$ cat config.mk
export PLATFORM = ihp-sg13g2
export DESIGN_NAME = timer_tick_sequencer_flat
export DESIGN_NICKNAME = d
export VERILOG_FILES = /design/src/rtl/timer_tick_sequencer_if.sv /design/src/rtl/timer_tick_sequencer.sv /design/src/flat_wrapper.sv
export SDC_FILE = /design/constraint.sdc
export NUM_CORES = 1
export LEC_CHECK = 0
export BUFFER_PORTS_ARGS = -buffer_cell sg13g2_buf_2
export CAP_MARGIN = 10
export CORE_AREA = 20 20 143 195
export CTS_CLUSTER_SIZE = 7
export DETAILED_ROUTE_END_ITERATION = 10
export DIE_AREA = 0 0 163 215
export GPL_ROUTABILITY_DRIVEN = 1
export PLACE_DENSITY = 0.78
export SYNTH_ARGS = -nofsm -noshare
export SYNTH_HDL_FRONTEND = slang
export SYNTH_SLANG_ARGS = --single-unit
$ cat constraint.sdc
create_clock -name clock -period 4.1 [get_ports clock]
set_input_delay 0.205 -clock clock [delete_from_list [all_inputs] [get_ports clock]]
set_output_delay 0.205 -clock clock [all_outputs]
set_load 0.02 [all_outputs]
$ cat src/rtl/timer_tick_sequencer_if.sv
// timer_tick_sequencer_if
// Data-memory bus shared with the memory-mapped cycle timer.
//   address        : bus address           (initiator -> timer)
//   data           : write data            (initiator -> timer)
//   MemRead        : read strobe           (initiator -> timer)
//   MemWrite       : write strobe          (initiator -> timer)
//   rdata          : read data, combinational during a read (timer -> initiator)
//   TimerInterrupt : interrupt line        (timer -> initiator)
interface timer_tick_sequencer_if;
    logic [31:0] address;
    logic [31:0] data;
    logic        MemRead;
    logic        MemWrite;
    logic [31:0] rdata;
    logic        TimerInterrupt;

    modport master (
        output address, data, MemRead, MemWrite,
        input  rdata, TimerInterrupt
    );

    modport slave (
        input  address, data, MemRead, MemWrite,
        output rdata, TimerInterrupt
    );
endinterface

$ cat src/rtl/timer_tick_sequencer.sv
// timer_tick_sequencer
// Masters the timer's bus to produce a drift-free periodic tick: reads the
// cycle counter once, programs the interrupt cycle PERIOD ahead, then on each
// interrupt acknowledges it and re-arms PERIOD cycles after the previous
// target (the counter is never re-read while running).
// Ports:
//   clock      : single clock, rising edge
//   reset      : asynchronous, active-low
//   enable     : run request, sampled every cycle
//   bus        : timer bus (master side), see timer_tick_sequencer_if
//   tick       : one-cycle pulse per acknowledged interrupt
//   tick_count : ticks since reset, wraps mod 2^32
//   busy       : high in every state except IDLE
//
// state  | meaning
// -------+-------------------------------------------------------------
// IDLE   | bus quiet, waiting for enable
// READ   | MemRead of TIMER_ADDR, target <= rdata + PERIOD
// ARM    | MemWrite of target to TIMER_ADDR
// WAIT   | bus quiet, waiting for TimerInterrupt (or enable drop)
// ACK    | MemWrite of 0 to ACK_ADDR, tick, target <= target + PERIOD
module timer_tick_sequencer #(
    parameter logic [31:0] PERIOD     = 32'd100,
    parameter logic [31:0] TIMER_ADDR = 32'hffff001c,
    parameter logic [31:0] ACK_ADDR   = 32'hffff006c
) (
    input  logic                          clock,
    input  logic                          reset,
    input  logic                          enable,
    timer_tick_sequencer_if.master        bus,
    output logic                          tick,
    output logic [31:0]                   tick_count,
    output logic                          busy
);

    typedef enum logic [2:0] {
        S_IDLE,
        S_READ,
        S_ARM,
        S_WAIT,
        S_ACK
    } state_t;

    state_t      state;
    logic [31:0] target;
    logic [31:0] address_q;
    logic [31:0] data_q;
    logic        mem_read_q;
    logic        mem_write_q;

    logic [31:0] read_target;
    logic [31:0] next_target;

    assign read_target = bus.rdata + PERIOD;
    assign next_target = target + PERIOD;

    assign bus.address  = address_q;
    assign bus.data     = data_q;
    assign bus.MemRead  = mem_read_q;
    assign bus.MemWrite = mem_write_q;

    // Outputs are registered with the values belonging to the state being
    // entered, so they reflect the current state only and clear at once on
    // reset. ARM's write data is the freshly computed target.
    always_ff @(posedge clock or negedge reset) begin
        if (!reset) begin
            state       <= S_IDLE;
            target      <= '0;
            tick_count  <= '0;
            tick        <= 1'b0;
            busy        <= 1'b0;
            address_q   <= '0;
            data_q      <= '0;
            mem_read_q  <= 1'b0;
            mem_write_q <= 1'b0;
        end else begin
            address_q   <= '0;
            data_q      <= '0;
            mem_read_q  <= 1'b0;
            mem_write_q <= 1'b0;
            tick        <= 1'b0;
            busy        <= 1'b1;

            case (state)
                S_IDLE: begin
                    if (enable) begin
                        state      <= S_READ;
                        address_q  <= TIMER_ADDR;
                        mem_read_q <= 1'b1;
                    end else begin
                        busy <= 1'b0;
                    end
                end

                S_READ: begin
                    target      <= read_target;
                    state       <= S_ARM;
                    address_q   <= TIMER_ADDR;
                    data_q      <= read_target;
                    mem_write_q <= 1'b1;
                end

                S_ARM: begin
                    state <= S_WAIT;
                end

                S_WAIT: begin
                    // Disable wins over a coincident interrupt; the pending
                    // interrupt is deliberately left unacknowledged.
                    if (!enable) begin
                        state <= S_IDLE;
                        busy  <= 1'b0;
                    end else if (bus.TimerInterrupt) begin
                        state       <= S_ACK;
                        address_q   <= ACK_ADDR;
                        mem_write_q <= 1'b1;
                        tick        <= 1'b1;
                        tick_count  <= tick_count + 32'd1;
                    end
                end

                S_ACK: begin
                    // Re-arm relative to the previous target, not a new read,
                    // so the tick period never accumulates drift.
                    target <= next_target;
                    if (enable) begin
                        state       <= S_ARM;
                        address_q   <= TIMER_ADDR;
                        data_q      <= next_target;
                        mem_write_q <= 1'b1;
                    end else begin
                        state <= S_IDLE;
                        busy  <= 1'b0;
                    end
                end

                default: begin
                    state <= S_IDLE;
                    busy  <= 1'b0;
                end
            endcase
        end
    end

endmodule
$ cat src/flat_wrapper.sv
// flat-port wrapper written by rule: the top's interface ports become plain ports
module timer_tick_sequencer_flat 
#(
    parameter logic [31:0] PERIOD     = 32'd100,
    parameter logic [31:0] TIMER_ADDR = 32'hffff001c,
    parameter logic [31:0] ACK_ADDR   = 32'hffff006c
)
  (clock, reset, enable, tick, tick_count, busy, bus_address, bus_data, bus_MemRead, bus_MemWrite, bus_rdata, bus_TimerInterrupt);
  timer_tick_sequencer_if bus_i ();
  input  logic clock;
  input  logic reset;
  input  logic enable;
  output logic tick;
  output logic [31:0] tick_count;
  output logic busy;
  output wire logic [$bits(bus_i.address)-1:0] bus_address;
  output wire logic [$bits(bus_i.data)-1:0] bus_data;
  output wire logic [$bits(bus_i.MemRead)-1:0] bus_MemRead;
  output wire logic [$bits(bus_i.MemWrite)-1:0] bus_MemWrite;
  input wire logic [$bits(bus_i.rdata)-1:0] bus_rdata;
  input wire logic [$bits(bus_i.TimerInterrupt)-1:0] bus_TimerInterrupt;
  assign bus_address = bus_i.address;
  assign bus_data = bus_i.data;
  assign bus_MemRead = bus_i.MemRead;
  assign bus_MemWrite = bus_i.MemWrite;
  assign bus_i.rdata = bus_rdata;
  assign bus_i.TimerInterrupt = bus_TimerInterrupt;
  timer_tick_sequencer #(.PERIOD(PERIOD), .TIMER_ADDR(TIMER_ADDR), .ACK_ADDR(ACK_ADDR)) u_core (.clock(clock), .reset(reset), .enable(enable), .bus(bus_i), .tick(tick), .tick_count(tick_count), .busy(busy));
endmodule
==> results of run 1 <==
## where the power goes
part	switching [W]	internal, W	total (W)
Clock	0.000294	0.000589	0.000884
Combinational	0.000613	0.000387	0.00100
Sequential	0.000151	0.00178	0.00193
## cell families after synthesis
group,Yosys count
DFF,105
and+or+nand+nor,231
AOI/OAI and AO/OA,105
muxes,3
other,1
buffers and inverters,89
xor gates and xnor gates,88
## sequential cells by signal (all words and copies together), names as in the netlist
signal,flops
u_core.bus.address,3
u_core.bus.MemWrite,1
u_core.target,32
u_core.bus.MemRead,1
u_core.busy,1
u_core.state,3
u_core.bus.data,32
u_core.tick_count,32
## critical path, cell delays in order, from the launching register on
cell and delay, ns:
dfrbpq_1 0.22, buf_1 0.16, buf_1 0.16, nor2_1 0.07
and2_1 0.17, nor2_1 0.25, buf_1 0.26, a21oi_1 0.07
nor2_1 0.08, a221oi_1 0.06
## stage by stage
stage               util, %  setup slack [ns]  area, sq um  hold slack, ns  total power (W)
finish                58.35             2.419        12150          0.1042         0.003817
global route          58.35             2.242        12150         0.05667         0.003978
CTS                   58.35             2.447        12150         0.09298         0.003831
detailed placement    54.57             2.395        11360          0.2824         0.002934
global placement      54.57             2.419        11360          0.2799         0.002900
floorplan                 -             2.619        10490          0.2809         0.002625
## cells in the mapped netlist, types with 8 or more instances
cell / count
buf_2: 8
a21o_1: 8
a21oi_1: 20
inv_1: 21
xor2_1: 31
nand2b_1: 14
o21ai_1: 50
a221oi_1: 22
nor2_1: 40
xnor2_1: 57
nand4_1: 30
and2_1: 17
nand3_1: 33
nor3_1: 16
buf_1: 56
dfrbpq_1: 105
nand2_1: 53
## per-layer routing
layer / part of all wire [%] / up-vias / track usage (%)
Metal5: 0 / - / 0
Metal4: 4.6 / 0 / 0.3408
Metal3: 42 / 175 / 12.38
Metal2: 54 / 2312 / 23.29
Metal1: - / 2467 / -
## path summary, 6_finish.rpt
path                                        from               endpoint  cells after the start
min in group asynchronous                  reset      u_core.target[26]                      1
max reg2reg                      u_core.state[1]      u_core.target[11]                      9
max in group asynchronous                  reset  u_core.tick_count[26]                      5
min reg2reg                u_core.tick_count[31]  u_core.tick_count[31]                      1
max                              u_core.state[1]      u_core.target[11]                      9
min                                 bus_rdata[1]       u_core.target[1]                      2
## area by class of cell
class,instances,area (sq um)
Sequential cell,105,5144
Multi-Input combinational cell,427,4543
Clock inverter,7,38.10
Timing Repair Buffer,173,1481
Fill cell,1055,8671
Inverter,21,114.3
Clock buffer,17,749.3
Tie cell,11,79.83
## cell usage in the layout (no fill, tap or decap), types with 22 or more instances in the layout
master	n
dfrbpq_1	105
nand3_1	33
buf_2	124
buf_1	49
xor2_1	31
a221oi_1	22
nand4_1	30
nand2_1	53
nor2_1	40
o21ai_1	50
inv_1	28
xnor2_1	57
==> flow_metrics.py, run 1 <==
metrics = {
    "run_status": {
        "status": "finished with violations",
        "violations": "fanout limit",
    },
    "routing": {
        "antenna_left": 0,
        "drt-initial-drc-count": 377,
        "drtPass1Iterations": 4,
        "routed_wirelength_mm": 22.75,
        "dr_total_vias": 4954,
        "wl_metal2_mm": 12.22,
        "vias_per_cell": 6.510,
        "wl_metal3_mm": 9.474,
        "wire_per_inst_um": 29.89,
        "metal4_length_mm": 1.053,
        "drc": 0,
    },
    "timing": {
        "fin_skew_ns": 0.02791,
        "max_slew_margin_pct": 84.34,
        "fmax_mhz": 594.9,
        "layout_min_cycle_time_ns": 1.681,
        "worstMarginPinSlew_ns": 0.3926,
        "slew_violations": 0,
        "finalHoldViolations": 0,
        "fin_setup_tns_ns": 0,
        "setup_violations": 0,
        "drv_fanout": 1,
        "rsz0062_at_grt": "false",
        "post-route-period-util_pct": 41.00,
    },
    "synthesis": {
        "synthMuxAreaShare_pct": 0.5226,
        "synth_comb_area_leader": "simple AND/OR/NAND/NOR gates",
        "ys.flop_type": "dfrbpq_1",
        "yosysWarnings": 1,
        "synth_simple_gate_area_share_pct": 20.14,
        "synth_top_area_cell": "dfrbpq_1",
        "syn_inst": 622,
        "ys_seq_area_share_pct": 49.38,
        "synth_compound_gate_area_share_pct": 10.69,
        "yosysUniqueCellTypes": 36,
        "synth_seq_cells": 105,
        "synth_area_leaders": "dfrbpq_1, xnor2_1, o21ai_1",
        "syn_area_per_cell_sq_um": 16.75,
        "synth_top_area_share_pct": 49.38,
        "syn_area_sq_mm": 0.01042,
        "synth-xor-area-share_pct": 12.26,
    },
    "floorplan": {
        "core_sq_mm": 0.02082,
        "initial_core_util_pct": 50.03,
        "rows": 45,
        "die_area_sq_mm": 0.03505,
        "die_h_um": 215,
        "taps": 0,
        "io_pins": 136,
        "die_x_um": 163,
    },
    "finish": {
        "drive_gt1_share_pct": 19.58,
        "nNetsFinal": 792,
        "final_cells": 761,
        "num_antenna_cells": 0,
        "area_growth_pct": 16.63,
    },
    "global_routing": {
        "grt.total_usage_pct": 8.664,
        "antenna_found_initial": 0,
        "grt_pass1_vias": 4760,
        "grt.overflow.total": 0,
        "grt_pass1_wl_mm": 33.66,
        "grt_max_degree": 17,
    },
    "cts": {
        "cts_hold_buf": 0,
        "clock_sinks": 105,
        "tritoncts": "built",
        "cts_root_buf": "buf_8",
        "htreeDepth": 4,
        "path_clk_slew_ns": 0.03,
        "numCtsBuffers": 17,
        "cts_max_path_buffers": 2,
        "cts_resized": 0,
        "postCtsSetupBuffers": 0,
        "clk_latency_ns": 0.31,
    },
    "pwr": {
        "vdd_drop_max_uv": 4216,
        "cellPowerDensity_mw_per_mm2": 314.2,
        "leakagePower_nw": 627.3,
    },
    "setup_path": {
        "cp.required_ns": 4.24,
        "endpoint_kind": "register",
        "cp-start-kind": "register",
        "worstSetupPathType": "register to register",
        "critPathArrivalTime_ns": 1.83,
        "cp_max_fo": 8,
        "r2r_slack_ns": 2.42,
    },
    "job": {
        "cap_viol_max_count": 0,
    },
    "place": {
        "gp_congestion": 0.5637,
        "dpl.cell_count": 737,
        "io_buffer_count": 124,
        "hpwl_mm": 17.96,
    },
    "hold_path": {
        "hold_class": "primary input to register",
    },
}
(Power assumes the default switching activity.)
==> run 2: changes to the inputs <==
--- a/config.mk
+++ b/config.mk
@@ -12,7 +12,7 @@
 export DETAILED_ROUTE_END_ITERATION = 10
 export DIE_AREA = 0 0 163 215
 export GPL_ROUTABILITY_DRIVEN = 1
-export PLACE_DENSITY = 0.78
+export PLACE_DENSITY = 0.81
 export SYNTH_ARGS = -nofsm -noshare
 export SYNTH_HDL_FRONTEND = slang
 export SYNTH_SLANG_ARGS = --single-unit
==> constraint.sdc (replaced) <==
create_clock -name clock -period 1.5 [get_ports clock]
set_input_delay 0.075 -clock clock [delete_from_list [all_inputs] [get_ports clock]]
set_output_delay 0.075 -clock clock [all_outputs]
set_load 0.02 [all_outputs]
==> run 2 against run 1 <==
  * The run still ends with fanout limit unresolved
  * Sequential power rose to 2.7 times the previous value
  * Final cell count up 7.2%
  * Register-to-register slack got worse by 2.4 ns
  * Die area unchanged
  * Final area grew 4.0%
  * Power increased to 2.8 times the previous value
  * Critical path depth is 2 lower
  * Fmax increased by 14%
  * Sequential share of layout area decreased by 1.6 points
  * Clock skew decreased by 0.023 ns
  * Flip-flop and latch count is the same
  * Count of clock-buffer cells in the layout unchanged
==> flow_metrics.py, run 2 (same netlist as run 1, synthesis figures left out) <==
metrics = {
    "place": {
        "io_buffer_count": 124,
        "hpwl_mm": 18.64,
        "placed_cell_area_sq_mm": 0.01172,
        "dpl.cell_count": 784,
        "gp_congestion": 0.5719,
        "pre_cts_slack_ns": 0.03593,
    },
    "setup_path": {
        "r2r_slack_ns": 0.03,
        "cp_max_fo": 6,
        "worst-r2r-cell-count": 7,
        "reg2reg_to": "u_core.tick_count[15]",
        "endpoint_kind": "register",
        "critPathArrivalTime_ns": 1.65,
        "r2r-start": "u_core.state[0]",
        "cp-start-kind": "register",
        "worstSetupPathType": "register to register",
        "cp.required_ns": 1.68,
    },
    "floorplan": {
        "die_x_um": 163,
        "io_pins": 136,
        "die_area_sq_mm": 0.03505,
        "taps": 0,
        "core_sq_mm": 0.02082,
        "die_h_um": 215,
        "rows": 45,
        "initial_core_util_pct": 50.03,
    },
    "finish": {
        "area_growth_pct": 21.27,
        "layout_common_cells": "buf_2, dfrbpq_1, buf_1, xnor2_1, nand2_1",
        "final_cells": 816,
        "final_core_util_pct": 60.67,
        "final_common_cell": "buf_2",
        "final_area_sq_mm": 0.01263,
        "num_antenna_cells": 0,
        "fill_cells": 1048,
        "drive_gt1_share_pct": 20.34,
        "nNetsFinal": 847,
    },
    "cts": {
        "path_clk_slew_ns": 0.03,
        "clk_latency_ns": 0.30,
        "tritoncts": "built",
        "cts_root_buf": "buf_8",
        "clock_sinks": 105,
        "cts_max_path_buffers": 2,
        "numCtsBuffers": 17,
        "htreeDepth": 4,
    },
    "global_routing": {
        "grt.total_usage_pct": 8.921,
        "grt_pass1_vias": 5048,
        "grt_pass1_wl_mm": 35.27,
        "grt_max_degree": 17,
        "grt.overflow.total": 0,
        "antenna_found_initial": 0,
    },
    "timing": {
        "max_slew_margin_pct": 90.00,
        "layout_min_cycle_time_ns": 1.471,
        "setup_violations": 0,
        "fin_skew_ns": 0.004791,
        "fin_hold_ws_ns": 0.02573,
        "post-route-period-util_pct": 98.04,
        "worstMarginPinSlew_ns": 0.2507,
        "setup_ws_ns": 0.02938,
        "drv_fanout": 1,
        "finalHoldViolations": 0,
        "slew_violations": 0,
        "fmax_mhz": 680.0,
    },
    "routing": {
        "dr_total_vias": 5183,
        "vias_per_cell": 6.352,
        "routed_wirelength_mm": 23.37,
        "antenna_left": 0,
        "wire_per_inst_um": 28.64,
        "drc": 0,
        "drtPass1Iterations": 4,
        "drt-initial-drc-count": 366,
    },
    "hold_path": {
        "min_to": "u_core.bus.data[31]",
        "hold_class": "primary input to register",
        "min_path_cells": 3,
        "worstHoldStart": "bus_rdata[31]",
    },
    "run_status": {
        "violations": "fanout limit",
        "status": "finished with violations",
    },
    "pwr": {
        "leakagePower_nw": 597.6,
        "vdd_drop_max_uv": 17090,
        "cellPowerDensity_mw_per_mm2": 843.0,
    },
    "job": {
        "cap_viol_max_count": 0,
    },
}
[run 2: cell types whose count changed in the layout (fill, tap and decap cells not counted), moves of 2 or more]
| cell | before | now |
|---|---|---|
| buf_2 | 124 | 134 |
| dlygate4sd3_1 | 0 | 3 |
| buf_1 | 49 | 90 |
| nand2_1 | 53 | 51 |
| nand2_2 | 0 | 2 |
[run 2: worst max-delay path by stage]
stage                          from                    end  cells past startpoint
detailed placement     bus_rdata[2]      u_core.target[24]                      7
finish              u_core.state[0]  u_core.tick_count[15]                      7
global route        u_core.state[0]  u_core.tick_count[15]                      7
floorplan           u_core.state[0]  u_core.tick_count[26]                      8
CTS                 u_core.state[0]  u_core.tick_count[14]                      7
global placement             enable  u_core.tick_count[15]                      8
[run 2: power breakdown]
| group | total, W | internal [W] | switching (W) |
|---|---|---|---|
| combinational | 0.00306 | 0.00117 | 0.00189 |
| sequential | 0.00517 | 0.00487 | 0.000302 |
| clock | 0.00242 | 0.00161 | 0.000807 |
| total | 0.0106 | 0.00765 | 0.00300 |
[run 2: layout make-up]
class | instances | area (sq um) | share of cell area [%]
clock inverters | 7 | 38.10 | 0.3016
tie cells | 11 | 79.83 | 0.6320
multi-input cells | 427 | 4574 | 36.21
flip-flops and latches | 105 | 5144 | 40.72
inverters | 21 | 114.3 | 0.9049
clock buffers | 17 | 749.3 | 5.932
repair buffers | 228 | 1932 | 15.30
[run 2: worst max-delay path, cell delays in order (launching register included)]
cell,delay (ns)
dfrbpq_1,0.18
nor2b_2,0.15
nand4_1,0.20
buf_2,0.15
nor3_2,0.12
and4_2,0.26
nand4_1,0.17
xnor2_1,0.12
[run 2: through the flow]
step | setup TNS, ns | total power, W
2_1_floorplan | 0 | 0.007174
3_3_place_gp | 0 | 0.008060
3_5_place_dp | 0 | 0.008184
4_1_cts | 0 | 0.01064
5_1_grt | -0.05564 | 0.01109
6_report | 0 | 0.01065
[run 2: per-layer routing]
metal	up-vias	wire (um)	global-route usage, %
Metal1	2573	-	-
Metal2	2388	12120	23.71
Metal3	222	10050	12.91
Metal4	0	1201	0.4063
Metal5	-	0	0
[run 2: timing repair]
item | in CTS | in global routing
setup buffers | 0 | 5
endpoints found under the hold margin | 5 | 0
hold buffers | 3 | 0
endpoints found under the setup margin | 0 | 26
gates resized for setup | 0 | 7
==> run 3: changes to the inputs <==
--- a/config.mk
+++ b/config.mk
@@ -12,7 +12,7 @@
 export DETAILED_ROUTE_END_ITERATION = 10
 export DIE_AREA = 0 0 163 215
 export GPL_ROUTABILITY_DRIVEN = 1
-export PLACE_DENSITY = 0.81
+export PLACE_DENSITY = 0.78
 export SYNTH_ARGS = -nofsm -noshare
 export SYNTH_HDL_FRONTEND = slang
 export SYNTH_SLANG_ARGS = --single-unit
==> constraint.sdc (replaced) <==
create_clock -name clock -period 1.64 [get_ports clock]
set_input_delay 0.082 -clock clock [delete_from_list [all_inputs] [get_ports clock]]
set_output_delay 0.082 -clock clock [all_outputs]
set_load 0.02 [all_outputs]
==> run 3 against run 2 <==
  * The flow still finishes with violations (fanout limit)
  * Global-route usage is 0.097 points lower
  * Critical path depth fell by 1
  * Final cell count fell by 3.9%
  * Final area down 2.1%
==> flow_metrics.py, run 3 (same netlist as run 1, synthesis figures left out) <==
metrics = {
    "place": {
        "gp_congestion": 0.5622,
        "io_buffer_count": 124,
        "hpwl_mm": 18.28,
        "placed_cell_area_sq_mm": 0.01154,
    },
    "cts": {
        "path_clk_slew_ns": 0.03,
        "clock_sinks": 105,
        "numCtsBuffers": 17,
        "htreeDepth": 4,
        "postCtsSetupBuffers": 0,
        "cts_max_path_buffers": 2,
        "clk_latency_ns": 0.30,
        "tritoncts": "built",
        "cts_root_buf": "buf_8",
    },
    "routing": {
        "antenna_left": 0,
        "vias_per_cell": 6.532,
        "topRoutingLayerUsed": "Metal4",
        "wire_per_inst_um": 29.40,
        "wl_metal2_mm": 12.36,
        "drtPass1Iterations": 4,
        "dr_total_vias": 5121,
        "drt-initial-drc-count": 359,
        "wl_metal3_mm": 9.662,
        "routed_wirelength_mm": 23.05,
        "drc": 0,
        "metal4_length_mm": 1.031,
    },
    "hold_path": {
        "hold_class": "primary input to register",
    },
    "floorplan": {
        "die_h_um": 215,
        "die_area_sq_mm": 0.03505,
        "taps": 0,
        "core_sq_mm": 0.02082,
        "rows": 45,
        "die_x_um": 163,
        "io_pins": 136,
        "initial_core_util_pct": 50.03,
    },
    "setup_path": {
        "cp_max_fo": 6,
        "worstSetupPathType": "register to register",
        "cp_slowest_cell": "and4_1",
        "endpoint_kind": "register",
        "critPathArrivalTime_ns": 1.66,
        "slowest_delay_ns": 0.30,
        "crit_chain": "nand4_1 > nor4_1 > and4_1 > nand2_1 > a21o_1 > a221oi_1",
        "cp.required_ns": 1.79,
        "cp-start-kind": "register",
    },
    "finish": {
        "final_common_cell": "buf_2",
        "num_antenna_cells": 0,
        "drive_gt1_share_pct": 20.03,
        "fill_cells": 1091,
        "layout_common_cells": "buf_2, dfrbpq_1, buf_1, xnor2_1, nand2_1",
        "area_growth_pct": 18.74,
        "seq_area_sq_mm": 0.005144,
        "final_core_util_pct": 59.41,
        "nNetsFinal": 815,
        "final_area_sq_mm": 0.01237,
        "multi_input_area_sq_mm": 0.004551,
    },
    "timing": {
        "drv_fanout": 1,
        "finalHoldViolations": 0,
        "slew_violations": 0,
        "max_slew_margin_pct": 86.54,
        "worstMarginPinSlew_ns": 0.3375,
        "fin_skew_ns": 0.003186,
        "rsz0062_at_grt": "false",
        "fin_setup_tns_ns": 0,
        "post-route-period-util_pct": 92.08,
        "layout_min_cycle_time_ns": 1.510,
        "fin_hold_ws_ns": 0.02008,
        "setup_violations": 0,
        "fmax_mhz": 662.2,
    },
    "run_status": {
        "violations": "fanout limit",
        "status": "finished with violations",
    },
    "pwr": {
        "vdd_drop_max_uv": 22660,
        "leakagePower_nw": 605.3,
        "power_w": 0.009664,
        "cellPowerDensity_mw_per_mm2": 781.3,
    },
    "global_routing": {
        "grt.total_usage_pct": 8.824,
        "antenna_found_initial": 0,
        "grt_max_degree": 17,
        "grt_pass1_vias": 4967,
        "grt.overflow.total": 0,
        "grt_pass1_wl_mm": 34.91,
    },
    "job": {
        "cap_viol_max_count": 0,
    },
}
-- run 3: path summary, 6_finish.rpt --
check                                 startpoint               endpoint  slack (ns)  depth (start not counted)
max                            u_core.target[25]      u_core.target[30]        0.13                          6
min                                       enable            u_core.busy        0.02                          3
max reg2reg                    u_core.target[25]      u_core.target[30]        0.13                          6
min reg2reg                u_core.tick_count[31]  u_core.tick_count[31]        0.29                          1
max in group asynchronous                  reset   u_core.tick_count[3]        1.01                          4
min in group asynchronous                  reset     u_core.bus.data[8]        0.17                          2
-- run 3: timing repair --
item,4_1_cts,5_1_grt
endpoints found under the hold margin,3,0
hold buffers,2,0
gates resized for setup,0,1
setup endpoints to repair,0,6
-- run 3: cell type report --
type / instances / share of cell area (%)
Clock inverter: 7 / 0.3081
Sequential cell: 105 / 41.59
Timing Repair Buffer: 196 / 13.69
Multi-Input combinational cell: 427 / 36.79
Tie cell: 11 / 0.6454
Inverter: 21 / 0.9242
Clock buffer: 17 / 6.058
-- run 3: critical path, delay by kind of cell (launching register included) --
kind	cells	cell delay, ns
simple gates	4	0.88
compound gates	2	0.26
flops	1	0.22
-- run 3: layer usage --
| metal | up-vias | GRT usage [%] |
|---|---|---|
| Metal1 | 2515 | - |
| Metal2 | 2415 | 23.83 |
| Metal3 | 191 | 12.74 |
| Metal4 | 0 | 0.06554 |
| Metal5 | - | 0 |
-- run 3: metrics by stage --
stage / worst slack, ns / std cells
6_report: 0.1298 / 784
5_1_grt: 0.01494 / 784
4_1_cts: 0.1053 / 784
3_5_place_dp: 0.1086 / 758
3_3_place_gp: 0.1673 / 758
2_1_floorplan: 0.1589 / 632
-- run 3: power by group --
part	internal (W)	total, W	switching, W
clock network	0.00147	0.00223	0.000756
registers	0.00445	0.00480	0.000346
logic	0.00103	0.00263	0.00160
total	0.00696	0.00966	0.00271
